### config.mk
export PLATFORM = ihp-sg13g2
export DESIGN_NAME = clock_div_prog_flat
export DESIGN_NICKNAME = d
export VERILOG_FILES = /design/src/rtl/clock_div_prog_if.sv /design/src/rtl/clock_div_prog.sv /design/src/flat_wrapper.sv
export SDC_FILE = /design/constraint.sdc
export NUM_CORES = 1
export LEC_CHECK = 0
export BUFFER_PORTS_ARGS = -buffer_cell sg13g2_buf_2
export CORE_UTILIZATION = 45
export DETAILED_ROUTE_END_ITERATION = 6
export HOLD_SLACK_MARGIN = 0.06
export PLACE_DENSITY = 0.66
export SLEW_MARGIN = 5
export SYNTH_ARGS = -nofsm -noshare
export SYNTH_HDL_FRONTEND = slang
export SYNTH_SLANG_ARGS = --single-unit
### constraint.sdc
create_clock -name clock -period 3 [get_ports clock]
set_input_delay 0.45 -clock clock [delete_from_list [all_inputs] [get_ports clock]]
set_output_delay 0.45 -clock clock [all_outputs]
set_load 0.01 [all_outputs]
### src/rtl/clock_div_prog_if.sv
// Control and status bundle for clock_div_prog.
// master drives enable/load/divisor; slave drives div_clock/tick/count/pending.
interface clock_div_prog_if #(
  parameter int WIDTH = 17
);
  logic             enable;
  logic             load;
  logic [WIDTH-1:0] divisor;
  logic             div_clock;
  logic             tick;
  logic [WIDTH-1:0] count;
  logic             pending;

  modport master (
    output enable, load, divisor,
    input  div_clock, tick, count, pending
  );

  modport slave (
    input  enable, load, divisor,
    output div_clock, tick, count, pending
  );
endinterface

### src/rtl/clock_div_prog.sv
// Runtime-programmable divide-by-N: registered tick, near-50% div_clock.
// Ports: clock, reset (async high), bus (enable/load/divisor in; div_clock/tick/count/pending out).
module clock_div_prog #(
  parameter int WIDTH       = 17,
  parameter int DEFAULT_DIV = 4
) (
  input  logic            clock,
  input  logic            reset,
  clock_div_prog_if.slave bus
);
  logic [WIDTH-1:0] cnt_q, cnt_d;
  logic [WIDTH-1:0] n_q, n_d;
  logic [WIDTH-1:0] pdiv_q, pdiv_d;
  logic             tick_q, tick_d;
  logic             dclk_q, dclk_d;
  logic             pend_q, pend_d;
  logic             halted;
  logic             wrap;
  logic             apply;

  always_comb begin
    halted = (n_q == '0);
    wrap   = !halted && (cnt_q == n_q - WIDTH'(1));
    // A load on the applying edge wins: old pending is
    // superseded and the new value waits for the next wrap.
    apply  = bus.enable && pend_q && !bus.load
           && (halted || wrap);
    n_d    = apply ? pdiv_q : n_q;
    cnt_d  = cnt_q;
    tick_d = 1'b0;
    dclk_d = dclk_q;
    if (bus.enable) begin
      unique case (1'b1)
        halted:  cnt_d = '0;
        wrap:    cnt_d = '0;
        default: cnt_d = cnt_q + WIDTH'(1);
      endcase
      tick_d = wrap;
      // High for the upper ceil(N/2) phases; N=0 forces low.
      dclk_d = (n_d != '0) && (cnt_d >= (n_d >> 1));
    end
    pend_d = bus.load ? 1'b1 : (apply ? 1'b0 : pend_q);
    pdiv_d = bus.load ? bus.divisor : pdiv_q;
  end

  always_ff @(posedge clock or posedge reset) begin
    if (reset) begin
      cnt_q  <= '0;
      n_q    <= WIDTH'(DEFAULT_DIV);
      pdiv_q <= '0;
      tick_q <= 1'b0;
      dclk_q <= 1'b0;
      pend_q <= 1'b0;
    end else begin
      cnt_q  <= cnt_d;
      n_q    <= n_d;
      pdiv_q <= pdiv_d;
      tick_q <= tick_d;
      dclk_q <= dclk_d;
      pend_q <= pend_d;
    end
  end

  assign bus.count     = cnt_q;
  assign bus.tick      = tick_q;
  assign bus.div_clock = dclk_q;
  assign bus.pending   = pend_q;
endmodule

### src/flat_wrapper.sv
// flat-port wrapper written by rule: the top's interface ports become plain ports
module clock_div_prog_flat 
#(
  parameter int WIDTH       = 17,
  parameter int DEFAULT_DIV = 4
)
  (clock, reset, bus_enable, bus_load, bus_divisor, bus_div_clock, bus_tick, bus_count, bus_pending);
  clock_div_prog_if #(.WIDTH(WIDTH)) bus_i ();
  input  logic clock;
  input  logic reset;
  input wire logic [$bits(bus_i.enable)-1:0] bus_enable;
  input wire logic [$bits(bus_i.load)-1:0] bus_load;
  input wire logic [$bits(bus_i.divisor)-1:0] bus_divisor;
  output wire logic [$bits(bus_i.div_clock)-1:0] bus_div_clock;
  output wire logic [$bits(bus_i.tick)-1:0] bus_tick;
  output wire logic [$bits(bus_i.count)-1:0] bus_count;
  output wire logic [$bits(bus_i.pending)-1:0] bus_pending;
  assign bus_i.enable = bus_enable;
  assign bus_i.load = bus_load;
  assign bus_i.divisor = bus_divisor;
  assign bus_div_clock = bus_i.div_clock;
  assign bus_tick = bus_i.tick;
  assign bus_count = bus_i.count;
  assign bus_pending = bus_i.pending;
  clock_div_prog #(.WIDTH(WIDTH), .DEFAULT_DIV(DEFAULT_DIV)) u_core (.clock(clock), .reset(reset), .bus(bus_i));
endmodule
### ihp-sg13g2_excerpts/config.mk
# Excerpt of ihp-sg13g2/config.mk
# A value set with ?= is a default, which the design's own settings replace.
export DONT_USE_CELLS += \
sg13g2_lgcp_1 \
sg13g2_sighold \
sg13g2_slgcp_1 \
sg13g2_dfrbp_2
export IO_PLACER_V ?= Metal2
export IO_PLACER_H ?= Metal3
export MIN_ROUTING_LAYER    ?= Metal2
export MAX_ROUTING_LAYER    ?= Metal5
### ihp-sg13g2_excerpts/tech.lef
# Excerpt of ihp-sg13g2/lef/sg13g2_tech.lef
LAYER Metal1
  TYPE ROUTING ;
  DIRECTION HORIZONTAL ;
  PITCH 0.42 ;
  WIDTH 0.16 ;
END Metal1
LAYER Metal2
  TYPE ROUTING ;
  DIRECTION VERTICAL ;
  PITCH 0.48 ;
  WIDTH 0.20 ;
END Metal2
LAYER Metal3
  TYPE ROUTING ;
  DIRECTION HORIZONTAL ;
  PITCH 0.42 ;
  WIDTH 0.20 ;
END Metal3
LAYER Metal4
  TYPE ROUTING ;
  DIRECTION VERTICAL ;
  PITCH 0.48 ;
  WIDTH 0.20 ;
END Metal4
LAYER Metal5
  TYPE ROUTING ;
  DIRECTION HORIZONTAL ;
  PITCH 0.42 ;
  WIDTH 0.20 ;
END Metal5
# Excerpt of ihp-sg13g2/lef/sg13g2_stdcell.lef
SITE CoreSite
  CLASS CORE ;
  SIZE 0.48 BY 3.78 ;
END CoreSite
### ihp-sg13g2_excerpts/setRC.tcl
# Excerpt of ihp-sg13g2/setRC.tcl
# Resistance in kohm and capacitance in pF, per um of wire. Final timing uses extracted values instead.
set_layer_rc -layer Metal2 -resistance 2.53519E-03 -capacitance 1.69121E-04
set_layer_rc -layer Metal3 -resistance 1.54329E-03 -capacitance 1.82832E-04
set_layer_rc -layer Metal4 -resistance 6.31424E-04 -capacitance 1.66454E-04
set_layer_rc -layer Metal5 -resistance 6.84051E-04 -capacitance 8.57431E-05
set_wire_rc -signal -resistance 2.07259E-03 -capacitance 1.73072E-04
set_wire_rc -clock -resistance 2.48603E-03 -capacitance 1.44812E-04
### ihp-sg13g2_excerpts/cells.lib
/* Parts of the Liberty data used for synthesis and timing (excerpt, values as in the source). It
   holds, for a selection of cell families, the type with the most total area after synthesis. It
   also covers part of the worst setup path after synthesis. Some of that path's arcs have their
   delay table, with only the index points near the path's slews and loads. Of an arc's conditions,
   only those that set its delay on the path are kept. The other tables are samples, cut to their
   first index points. Other cells, attributes and tables are omitted. */
/* ihp-sg13g2/lib/sg13g2_stdcell_typ_1p20V_25C.lib */
library (sg13g2_stdcell_typ_1p20V_25C) {
  delay_model : table_lookup;
  capacitive_load_unit (1,pf);
  leakage_power_unit : "1pW";
  time_unit : "1ns";
  voltage_unit : "1V";
  nom_temperature : 25;
  nom_voltage : 1.2;
  operating_conditions (sg13g2_stdcell_typ_1p20V_25C) {
    process : 1;
    temperature : 25;
    voltage : 1.2;
  }
  power_lut_template (POWER_7x7ds1) {
    variable_1 : input_transition_time;
    variable_2 : total_output_net_capacitance;
  }
  lu_table_template (TIMING_DELAY_7x7ds1) {
    variable_1 : input_net_transition;
    variable_2 : total_output_net_capacitance;
  }
  power_lut_template (passive_POWER_7x1ds1) {
    variable_1 : input_transition_time;
  }
  cell (sg13g2_a22oi_1) {
    area : 10.8486;
    pin (Y) {
      direction : "output";
      function : "!((A1*A2)+(B1*B2))";
      timing () {
        related_pin : "B2";
        timing_sense : negative_unate;
        timing_type : combinational;
        when : "(A1 * !A2)";
        cell_fall (TIMING_DELAY_7x7ds1) {
          index_1 ("0.0966, 0.174, 0.3294");
          index_2 ("0.001, 0.0234, 0.039");
          values ( \
            "0.0598503, 0.170419, 0.23514", \
            "0.0741788, 0.206527, 0.275347", \
            "0.0935818, 0.263053, 0.343488" \
          );
        }
      }
    }
    pin (A1) {
      direction : "input";
      capacitance : 0.00310361;
      rise_capacitance : 0.00308057;
      fall_capacitance : 0.00312665;
    }
    pin (A2) {
      direction : "input";
      capacitance : 0.00309569;
      rise_capacitance : 0.00314706;
      fall_capacitance : 0.00304433;
    }
    pin (B1) {
      direction : "input";
      capacitance : 0.00303787;
      rise_capacitance : 0.00317505;
      fall_capacitance : 0.0029007;
    }
    pin (B2) {
      direction : "input";
      capacitance : 0.00301539;
      rise_capacitance : 0.00307879;
      fall_capacitance : 0.002952;
    }
  }
  cell (sg13g2_buf_2) {
    area : 9.072;
    pin (X) {
      direction : "output";
      function : "A";
      timing () {
        related_pin : "A";
        timing_sense : positive_unate;
        timing_type : combinational;
        cell_fall (TIMING_DELAY_7x7ds1) {
          index_1 ("0.0186, 0.0966, 0.174");
          index_2 ("0.001, 0.0468");
          values ( \
            "0.0610477, 0.122568", \
            "0.0973287, 0.160149", \
            "0.121182, 0.185907" \
          );
        }
      }
    }
    pin (A) {
      direction : "input";
      capacitance : 0.00261926;
      rise_capacitance : 0.002663;
      fall_capacitance : 0.00257552;
    }
  }
  cell (sg13g2_dfrbpq_1) {
    area : 48.9888;
    cell_leakage_power : 510.516;
    pin (Q) {
      direction : "output";
      function : "IQ";
    }
    pin (CLK) {
      direction : "input";
      capacitance : 0.00276968;
      rise_capacitance : 0.00296935;
      fall_capacitance : 0.00253673;
      internal_power () {
        rise_power (passive_POWER_7x1ds1) {
          index_1 ("0.0186, 0.0966, 0.174");
          values ( \
            "0.0110468, 0.0106605, 0.0106869" \
          );
        }
      }
    }
    pin (D) {
      direction : "input";
      capacitance : 0.00141962;
      rise_capacitance : 0.00140953;
      fall_capacitance : 0.00142972;
    }
    pin (RESET_B) {
      direction : "input";
      capacitance : 0.00508666;
      rise_capacitance : 0.00509659;
      fall_capacitance : 0.00507838;
    }
    ff (IQ,IQN) {
      clear : "RESET_B'";
      clocked_on : "CLK";
      next_state : "D";
    }
  }
  cell (sg13g2_mux2_1) {
    area : 18.144;
    cell_leakage_power : 246.339;
    pin (X) {
      direction : "output";
      function : "(!S*A0)+(S*A1)";
      timing () {
        related_pin : "S";
        timing_sense : negative_unate;
        timing_type : combinational;
        when : "(A0 * !A1)";
        cell_fall (TIMING_DELAY_7x7ds1) {
          index_1 ("0.0186, 0.0966, 0.174");
          index_2 ("0.001, 0.0234");
          values ( \
            "0.138607, 0.204684", \
            "0.171992, 0.237997", \
            "0.193266, 0.259153" \
          );
        }
      }
    }
    pin (A0) {
      direction : "input";
      capacitance : 0.00278055;
      rise_capacitance : 0.00282301;
      fall_capacitance : 0.00273808;
    }
    pin (A1) {
      direction : "input";
      capacitance : 0.00288461;
      rise_capacitance : 0.0029269;
      fall_capacitance : 0.00284232;
    }
    pin (S) {
      direction : "input";
      capacitance : 0.00505031;
      rise_capacitance : 0.00509659;
      fall_capacitance : 0.00500403;
    }
  }
  cell (sg13g2_nand3_1) {
    area : 9.072;
    pin (Y) {
      direction : "output";
      function : "!(A*B*C)";
      timing () {
        related_pin : "A";
        timing_sense : negative_unate;
        timing_type : combinational;
        cell_fall (TIMING_DELAY_7x7ds1) {
          index_1 ("0.0186, 0.0966, 0.174");
          index_2 ("0.001, 0.0234");
          values ( \
            "0.0439296, 0.180243", \
            "0.0694206, 0.217081", \
            "0.0856332, 0.252329" \
          );
        }
      }
    }
    pin (A) {
      direction : "input";
      capacitance : 0.00287977;
      rise_capacitance : 0.00291574;
      fall_capacitance : 0.0028438;
    }
    pin (B) {
      direction : "input";
      capacitance : 0.00300949;
      rise_capacitance : 0.00311491;
      fall_capacitance : 0.00290407;
    }
    pin (C) {
      direction : "input";
      capacitance : 0.00297917;
      rise_capacitance : 0.00310025;
      fall_capacitance : 0.00285809;
    }
  }
  cell (sg13g2_nor4_2) {
    area : 21.7728;
    pin (Y) {
      direction : "output";
      function : "!(A+B+C+D)";
      timing () {
        related_pin : "D";
        timing_sense : negative_unate;
        timing_type : combinational;
        cell_rise (TIMING_DELAY_7x7ds1) {
          index_1 ("0.0966, 0.174");
          index_2 ("0.001, 0.0468, 0.078");
          values ( \
            "0.0865372, 0.365531, 0.550956", \
            "0.10441, 0.392836, 0.578081" \
          );
        }
      }
    }
    pin (A) {
      direction : "input";
      capacitance : 0.00575888;
      rise_capacitance : 0.00569235;
      fall_capacitance : 0.0058254;
    }
    pin (B) {
      direction : "input";
      capacitance : 0.00571716;
      rise_capacitance : 0.00569981;
      fall_capacitance : 0.0057345;
    }
    pin (C) {
      direction : "input";
      capacitance : 0.00567206;
      rise_capacitance : 0.00570015;
      fall_capacitance : 0.00564397;
    }
    pin (D) {
      direction : "input";
      capacitance : 0.00553397;
      rise_capacitance : 0.00571868;
      fall_capacitance : 0.00534926;
    }
  }
  cell (sg13g2_o21ai_1) {
    area : 9.072;
    cell_leakage_power : 126.64;
    pin (Y) {
      direction : "output";
      function : "!((A1+A2)*B1)";
      internal_power () {
        related_pin : "B1";
        rise_power (POWER_7x7ds1) {
          index_1 ("0.0186, 0.0966");
          index_2 ("0.001, 0.0234, 0.039");
          values ( \
            "0.00172614, 0.00224959, 0.00224182", \
            "0.00156982, 0.00200902, 0.00204874" \
          );
        }
      }
    }
    pin (A1) {
      direction : "input";
      capacitance : 0.00337155;
      rise_capacitance : 0.00346418;
      fall_capacitance : 0.00327892;
    }
    pin (A2) {
      direction : "input";
      capacitance : 0.0033406;
      rise_capacitance : 0.00352754;
      fall_capacitance : 0.00315366;
    }
    pin (B1) {
      direction : "input";
      capacitance : 0.00320963;
      rise_capacitance : 0.00329962;
      fall_capacitance : 0.00311964;
    }
  }
  cell (sg13g2_or4_1) {
    area : 14.5152;
    pin (X) {
      direction : "output";
      function : "(A+B+C+D)";
      timing () {
        related_pin : "D";
        timing_sense : positive_unate;
        timing_type : combinational;
        cell_fall (TIMING_DELAY_7x7ds1) {
          index_1 ("0.0186, 0.0966, 0.174");
          index_2 ("0.001, 0.0234");
          values ( \
            "0.140717, 0.227439", \
            "0.166576, 0.253652", \
            "0.190548, 0.278023" \
          );
        }
      }
    }
    pin (A) {
      direction : "input";
      capacitance : 0.00258785;
      rise_capacitance : 0.00260102;
      fall_capacitance : 0.00257468;
    }
    pin (B) {
      direction : "input";
      capacitance : 0.00249715;
      rise_capacitance : 0.00253225;
      fall_capacitance : 0.00246206;
    }
    pin (C) {
      direction : "input";
      capacitance : 0.00246439;
      rise_capacitance : 0.00251537;
      fall_capacitance : 0.00241342;
    }
    pin (D) {
      direction : "input";
      capacitance : 0.00238229;
      rise_capacitance : 0.00248657;
      fall_capacitance : 0.00227801;
    }
  }
  cell (sg13g2_xnor2_1) {
    area : 14.5152;
    cell_leakage_power : 194.767;
    pin (Y) {
      direction : "output";
      function : "!(A^B)";
    }
    pin (A) {
      direction : "input";
      capacitance : 0.00562179;
      rise_capacitance : 0.00565498;
      fall_capacitance : 0.0055886;
    }
    pin (B) {
      direction : "input";
      capacitance : 0.00508831;
      rise_capacitance : 0.00510961;
      fall_capacitance : 0.00506701;
    }
  }
}
# Cells and area after synthesis, for the excerpt's cell types
synth_cells_by_type:
  columns: ["lib_cell", "count", "area_um2"]
  rows:
  - ["dfrbpq_1", 54, 2645.4]
  - ["o21ai_1", 54, 489.9]
  - ["mux2_1", 23, 417.3]
  - ["xnor2_1", 25, 362.9]
  - ["nand3_1", 15, 136.1]
  - ["a22oi_1", 5, 54.2]
  - ["nor4_2", 2, 43.5]
  - ["or4_1", 3, 43.5]
  - ["buf_2", 2, 18.1]
  - ["other types (28)", 303, 3060.9]
  - ["all cells", 486, 7271.9]

# Slew, load and delay along the worst setup path after synthesis
# No wires, ideal clock.
synth_path_start:
  kind: "reg-to-reg"
  launch_clock_arrival_ns: 0.0000
synth_arcs:
  columns: ["lib_cell", "arc", "edge_in_out", "in_slew_ns", "fanout", "load_pF", "cell_delay_ns", "out_arrival_ns"]
  rows:
  - ["dfrbpq_1", "CLK->Q", "rise->fall", 0.0000, 1, 0.0084, 0.1635, 0.1635]
  - ["buf_8", "A->X", "fall->fall", 0.0358, 7, 0.0202, 0.0780, 0.2415]
  - ["or4_1", "A->X", "fall->fall", 0.0238, 1, 0.0036, 0.1979, 0.4394]
  - ["buf_4", "A->X", "fall->fall", 0.0439, 5, 0.0164, 0.0853, 0.5248]
  - ["or4_2", "D->X", "fall->fall", 0.0284, 1, 0.0029, 0.1945, 0.7193]
  - ["a221oi_1", "B1->Y", "fall->rise", 0.0518, 2, 0.0062, 0.1539, 0.8732]
  - ["nand3_1", "A->Y", "rise->fall", 0.1479, 2, 0.0076, 0.1276, 1.0007]
  - ["nor4_2", "D->Y", "fall->rise", 0.1058, 5, 0.0152, 0.1756, 1.1763]
  - ["a22oi_1", "B2->Y", "rise->fall", 0.1936, 1, 0.0026, 0.0863, 1.2626]
  - ["buf_2", "A->X", "fall->fall", 0.0766, 6, 0.0241, 0.1196, 1.3822]
  - ["nor2_1", "B->Y", "fall->rise", 0.0505, 2, 0.0054, 0.0720, 1.4542]
  - ["buf_1", "A->X", "rise->rise", 0.0687, 10, 0.0357, 0.1714, 1.6257]
  - ["mux2_1", "S->X", "rise->fall", 0.1534, 1, 0.0023, 0.1914, 1.8170]
  - ["or4_1", "D->X", "fall->fall", 0.0346, 1, 0.0029, 0.1533, 1.9703]
  - ["nand4_1", "D->Y", "fall->rise", 0.0417, 1, 0.0032, 0.0508, 2.0211]
  - ["a22oi_1", "B1->Y", "rise->fall", 0.0417, 1, 0.0014, 0.0488, 2.0699]
synth_path_end:
  arrival_ns: 2.0699
  required_ns: 2.8739
  path_slack_ns: 0.8040

==> results.py <==
metrics = {
    "yosys": {
        "syn-instance-count": 486,
        "synth_top_area_cell": "dfrbpq_1",
        "synth_commonest_cells": "54 x dfrbpq_1, 54 x o21ai_1, 36 x nand2_1",
        "synthTopCellsByArea": "dfrbpq_1 36%, o21ai_1 6.7%, mux2_1 5.7%, xnor2_1 5.0%, buf_8 3.9%",
        "synthesis.nets": 507,
        "yosysWarnings": 1,
        "ys_seq_area_frac": 0.364,
        "synthesis.area_um2": 7270,
        "ys.flop_type": "dfrbpq_1",
        "ys_ff_latch": 54,
        "netlist.area_leader.share": 0.364,
        "synth_cell_types": 37,
        "synth.avg_cell_area_um2": 15.0,
    },
    "clock_network": {
        "cts_inserted_buffers": 9,
        "cts_buffer_depth": 2,
        "postCtsSetupBuffers": 0,
        "cts-resized-gates": 0,
        "worstSkewPairLatency_ns": 0.23,
        "root_buffer": "buf_4",
        "hold_buffers": 0,
        "clkTransAtPathRegs_ns": 0.05,
        "clock-sinks": 54,
        "htree_levels": 3,
        "cts_tree": "built",
    },
    "route": {
        "wirelength_um": 14900,
        "wl_metal4_um": 761,
        "vias": 3570,
        "drc": 0,
        "wl_metal2_um": 7220,
        "wl_metal3_um": 6890,
        "drt_iter0_drc": 238,
        "drtPass1Iterations": 5,
        "wl_per_cell_um": 28.4,
        "vias_per_cell": 6.79,
        "antenna_left": 0,
    },
    "place": {
        "place_congestion": 0.492,
        "dp.cells": 515,
        "io_buffers": 40,
        "hpwl_um": 12100,
    },
    "global_route": {
        "grt_pass1_vias": 3706,
        "antenna_found_initial": 0,
        "grt_use_total": 0.0799,
        "grt_max_degree": 9,
        "overflow": 0,
        "grt_pass1_wl_um": 24100,
    },
    "final_layout": {
        "instances_no_fill": 526,
        "area_growth_pct": 2.00,
        "layout-drive-gt1-share": 0.125,
        "num_antenna_cells": 0,
        "fillerInstances": 990,
        "nets": 547,
    },
    "floorplanning": {
        "taps": 0,
        "io_pins": 41,
        "core_area_um2": 15800,
        "fp.dieW_um": 162,
        "dieHeight_um": 162,
        "dieArea_um2": 26300,
        "num_rows": 33,
        "initial_core_util": 0.460,
    },
    "worst_setup_path": {
        "cp_data_required_time_ns": 3.11,
        "max_stage_delay_ns": 0.30,
        "rr_worst_depth": 13,
        "worstPathCellList": "or4_1 -> nor3_2 -> nand4_1 -> mux2_2 -> or3_2 -> o21ai_1 -> buf_1 -> nor3_1 -> o21ai_1 -> nand4_1 -> nor4_1 -> o21ai_1 -> a22oi_1",
        "path_max_fanout": 8,
        "cp-start-kind": "flip-flop",
        "cp.arrival_ns": 2.72,
        "critical_path_class": "reg2reg",
        "cp_slowest_cell": "or4_1",
        "cp-end-kind": "flip-flop",
        "cpMostUsedCell": "o21ai_1",
    },
    "sta": {
        "finalSetupTns_ns": 0,
        "max_slew_margin": 0.848,
        "skew_ns": 0.00809,
        "report.final.slew_viol_count": 0,
        "fin_crit_ns": 2.62,
        "fmax_mhz": 382,
        "setup_viol": 0,
        "fin_crit_sh": 0.872,
        "worstMarginPinSlew_ns": 0.381,
        "rsz0062_at_grt": "no",
        "hold_violations": 0,
        "drv_fanout": 0,
    },
    "hold_path": {
        "min_path_cells": 1,
        "hold_class": "reg2reg",
    },
    "power": {
        "vdd_drop_max_uv": 5040,
        "power.density_nw_per_um2": 215,
        "p_leak_nw": 547,
    },
    "flow_run": {
        "max-cap-violations": 0,
    },
    "run_status": {
        "status": "finished, final reports clean",
    },
}
==> final cells by class <==
type	instances	area [um^2]	share of cell area
flip-flops and latches	54	2650	0.357
inverters	28	156	0.0210
multi-input cells	356	3840	0.518
clock inverters	2	10.9	0.00147
repair buffers	77	631	0.0851
clock buffers	9	131	0.0176
==> power breakdown <==
part | switching [W] | total [W] | internal (W)
Combinational | 0.000142 | 0.000269 | 0.000126
Sequential | 0.0000437 | 0.00106 | 0.00102
Clock | 0.000151 | 0.000264 | 0.000113
==> through the flow <==
step                      worst slack (ns)   util  total power [W]  cell area (um^2)  hold WS (ns)
after floorplan                      0.804      -          0.00125              7270         0.277
after global placement               0.521  0.460          0.00133              7280         0.315
after detailed placement             0.451  0.460          0.00134              7280         0.315
after CTS                            0.425  0.469          0.00160              7420         0.329
after global routing                 0.154  0.469          0.00166              7420         0.341
final                                0.385  0.469          0.00159              7420         0.323
==> final timing paths <==
path                              startpoint                   end  slack, ns
max in group asynchronous              reset   u_core.bus.count[0]       1.88
min reg2reg                u_core.pdiv_q[15]     u_core.pdiv_q[15]       0.32
max                            u_core.n_q[4]  u_core.bus.div_clock       0.38
max reg2reg                    u_core.n_q[4]  u_core.bus.div_clock       0.38
min                        u_core.pdiv_q[15]     u_core.pdiv_q[15]       0.32
min in group asynchronous              reset        u_core.n_q[12]       0.56
==> worst max-delay path: cells and delay by family, from the launching register on <==
kind	cells	cell delay (ns)
flip-flops	1	0.24
buffers and inverters	1	0.21
AND/OR/NAND/NOR	7	1.33
multiplexers	1	0.21
AO/OA/AOI/OAI	4	0.50
==> registers in the layout, indices dropped and copies added, names as in the netlist <==
name and flops:
u_core.n_q 17, u_core.bus.count 17, u_core.bus.div_clock 1, u_core.bus.pending 1
u_core.pdiv_q 17, u_core.bus.tick 1
==> kinds of logic after synthesis <==
logic type,count (synthesis),synth area share
XOR/XNOR,33,0.0659
flip-flops,54,0.364
multiplexers,29,0.0739
buffers and inverters,76,0.108
AND/OR/NAND/NOR,190,0.245
AO/OA/AOI/OAI,104,0.143
==> cells in the final DEF (no fill, tap or decap), types with 2 or more instances in the layout <==
cell type,n
o21ai_1,54
dfrbpq_1,54
buf_2,40
buf_1,37
nand2_1,36
inv_1,28
nor3_1,26
xnor2_1,25
a21oi_1,24
nor2_1,24
mux2_1,23
nand3_1,15
nand4_1,15
nor4_1,14
and2_1,13
a21o_1,13
nor2b_1,12
buf_4,9
xor2_1,8
a221oi_1,7
nand2b_1,7
or2_1,6
mux2_2,6
or3_1,5
a22oi_1,5
and3_1,4
or4_1,3
inv_2,2
nor4_2,2
or3_2,2
nand3b_1,2
==> routing by layer <==
layer   part of all wire  global-route usage  vias up
Metal3              0.46               0.131      127
Metal4             0.051                   0        4
Metal1                 -                   -     1813
Metal2              0.48               0.196     1626
Metal5            0.0041                   0        -
No activity file was read; power rests on OpenSTA's default activity.
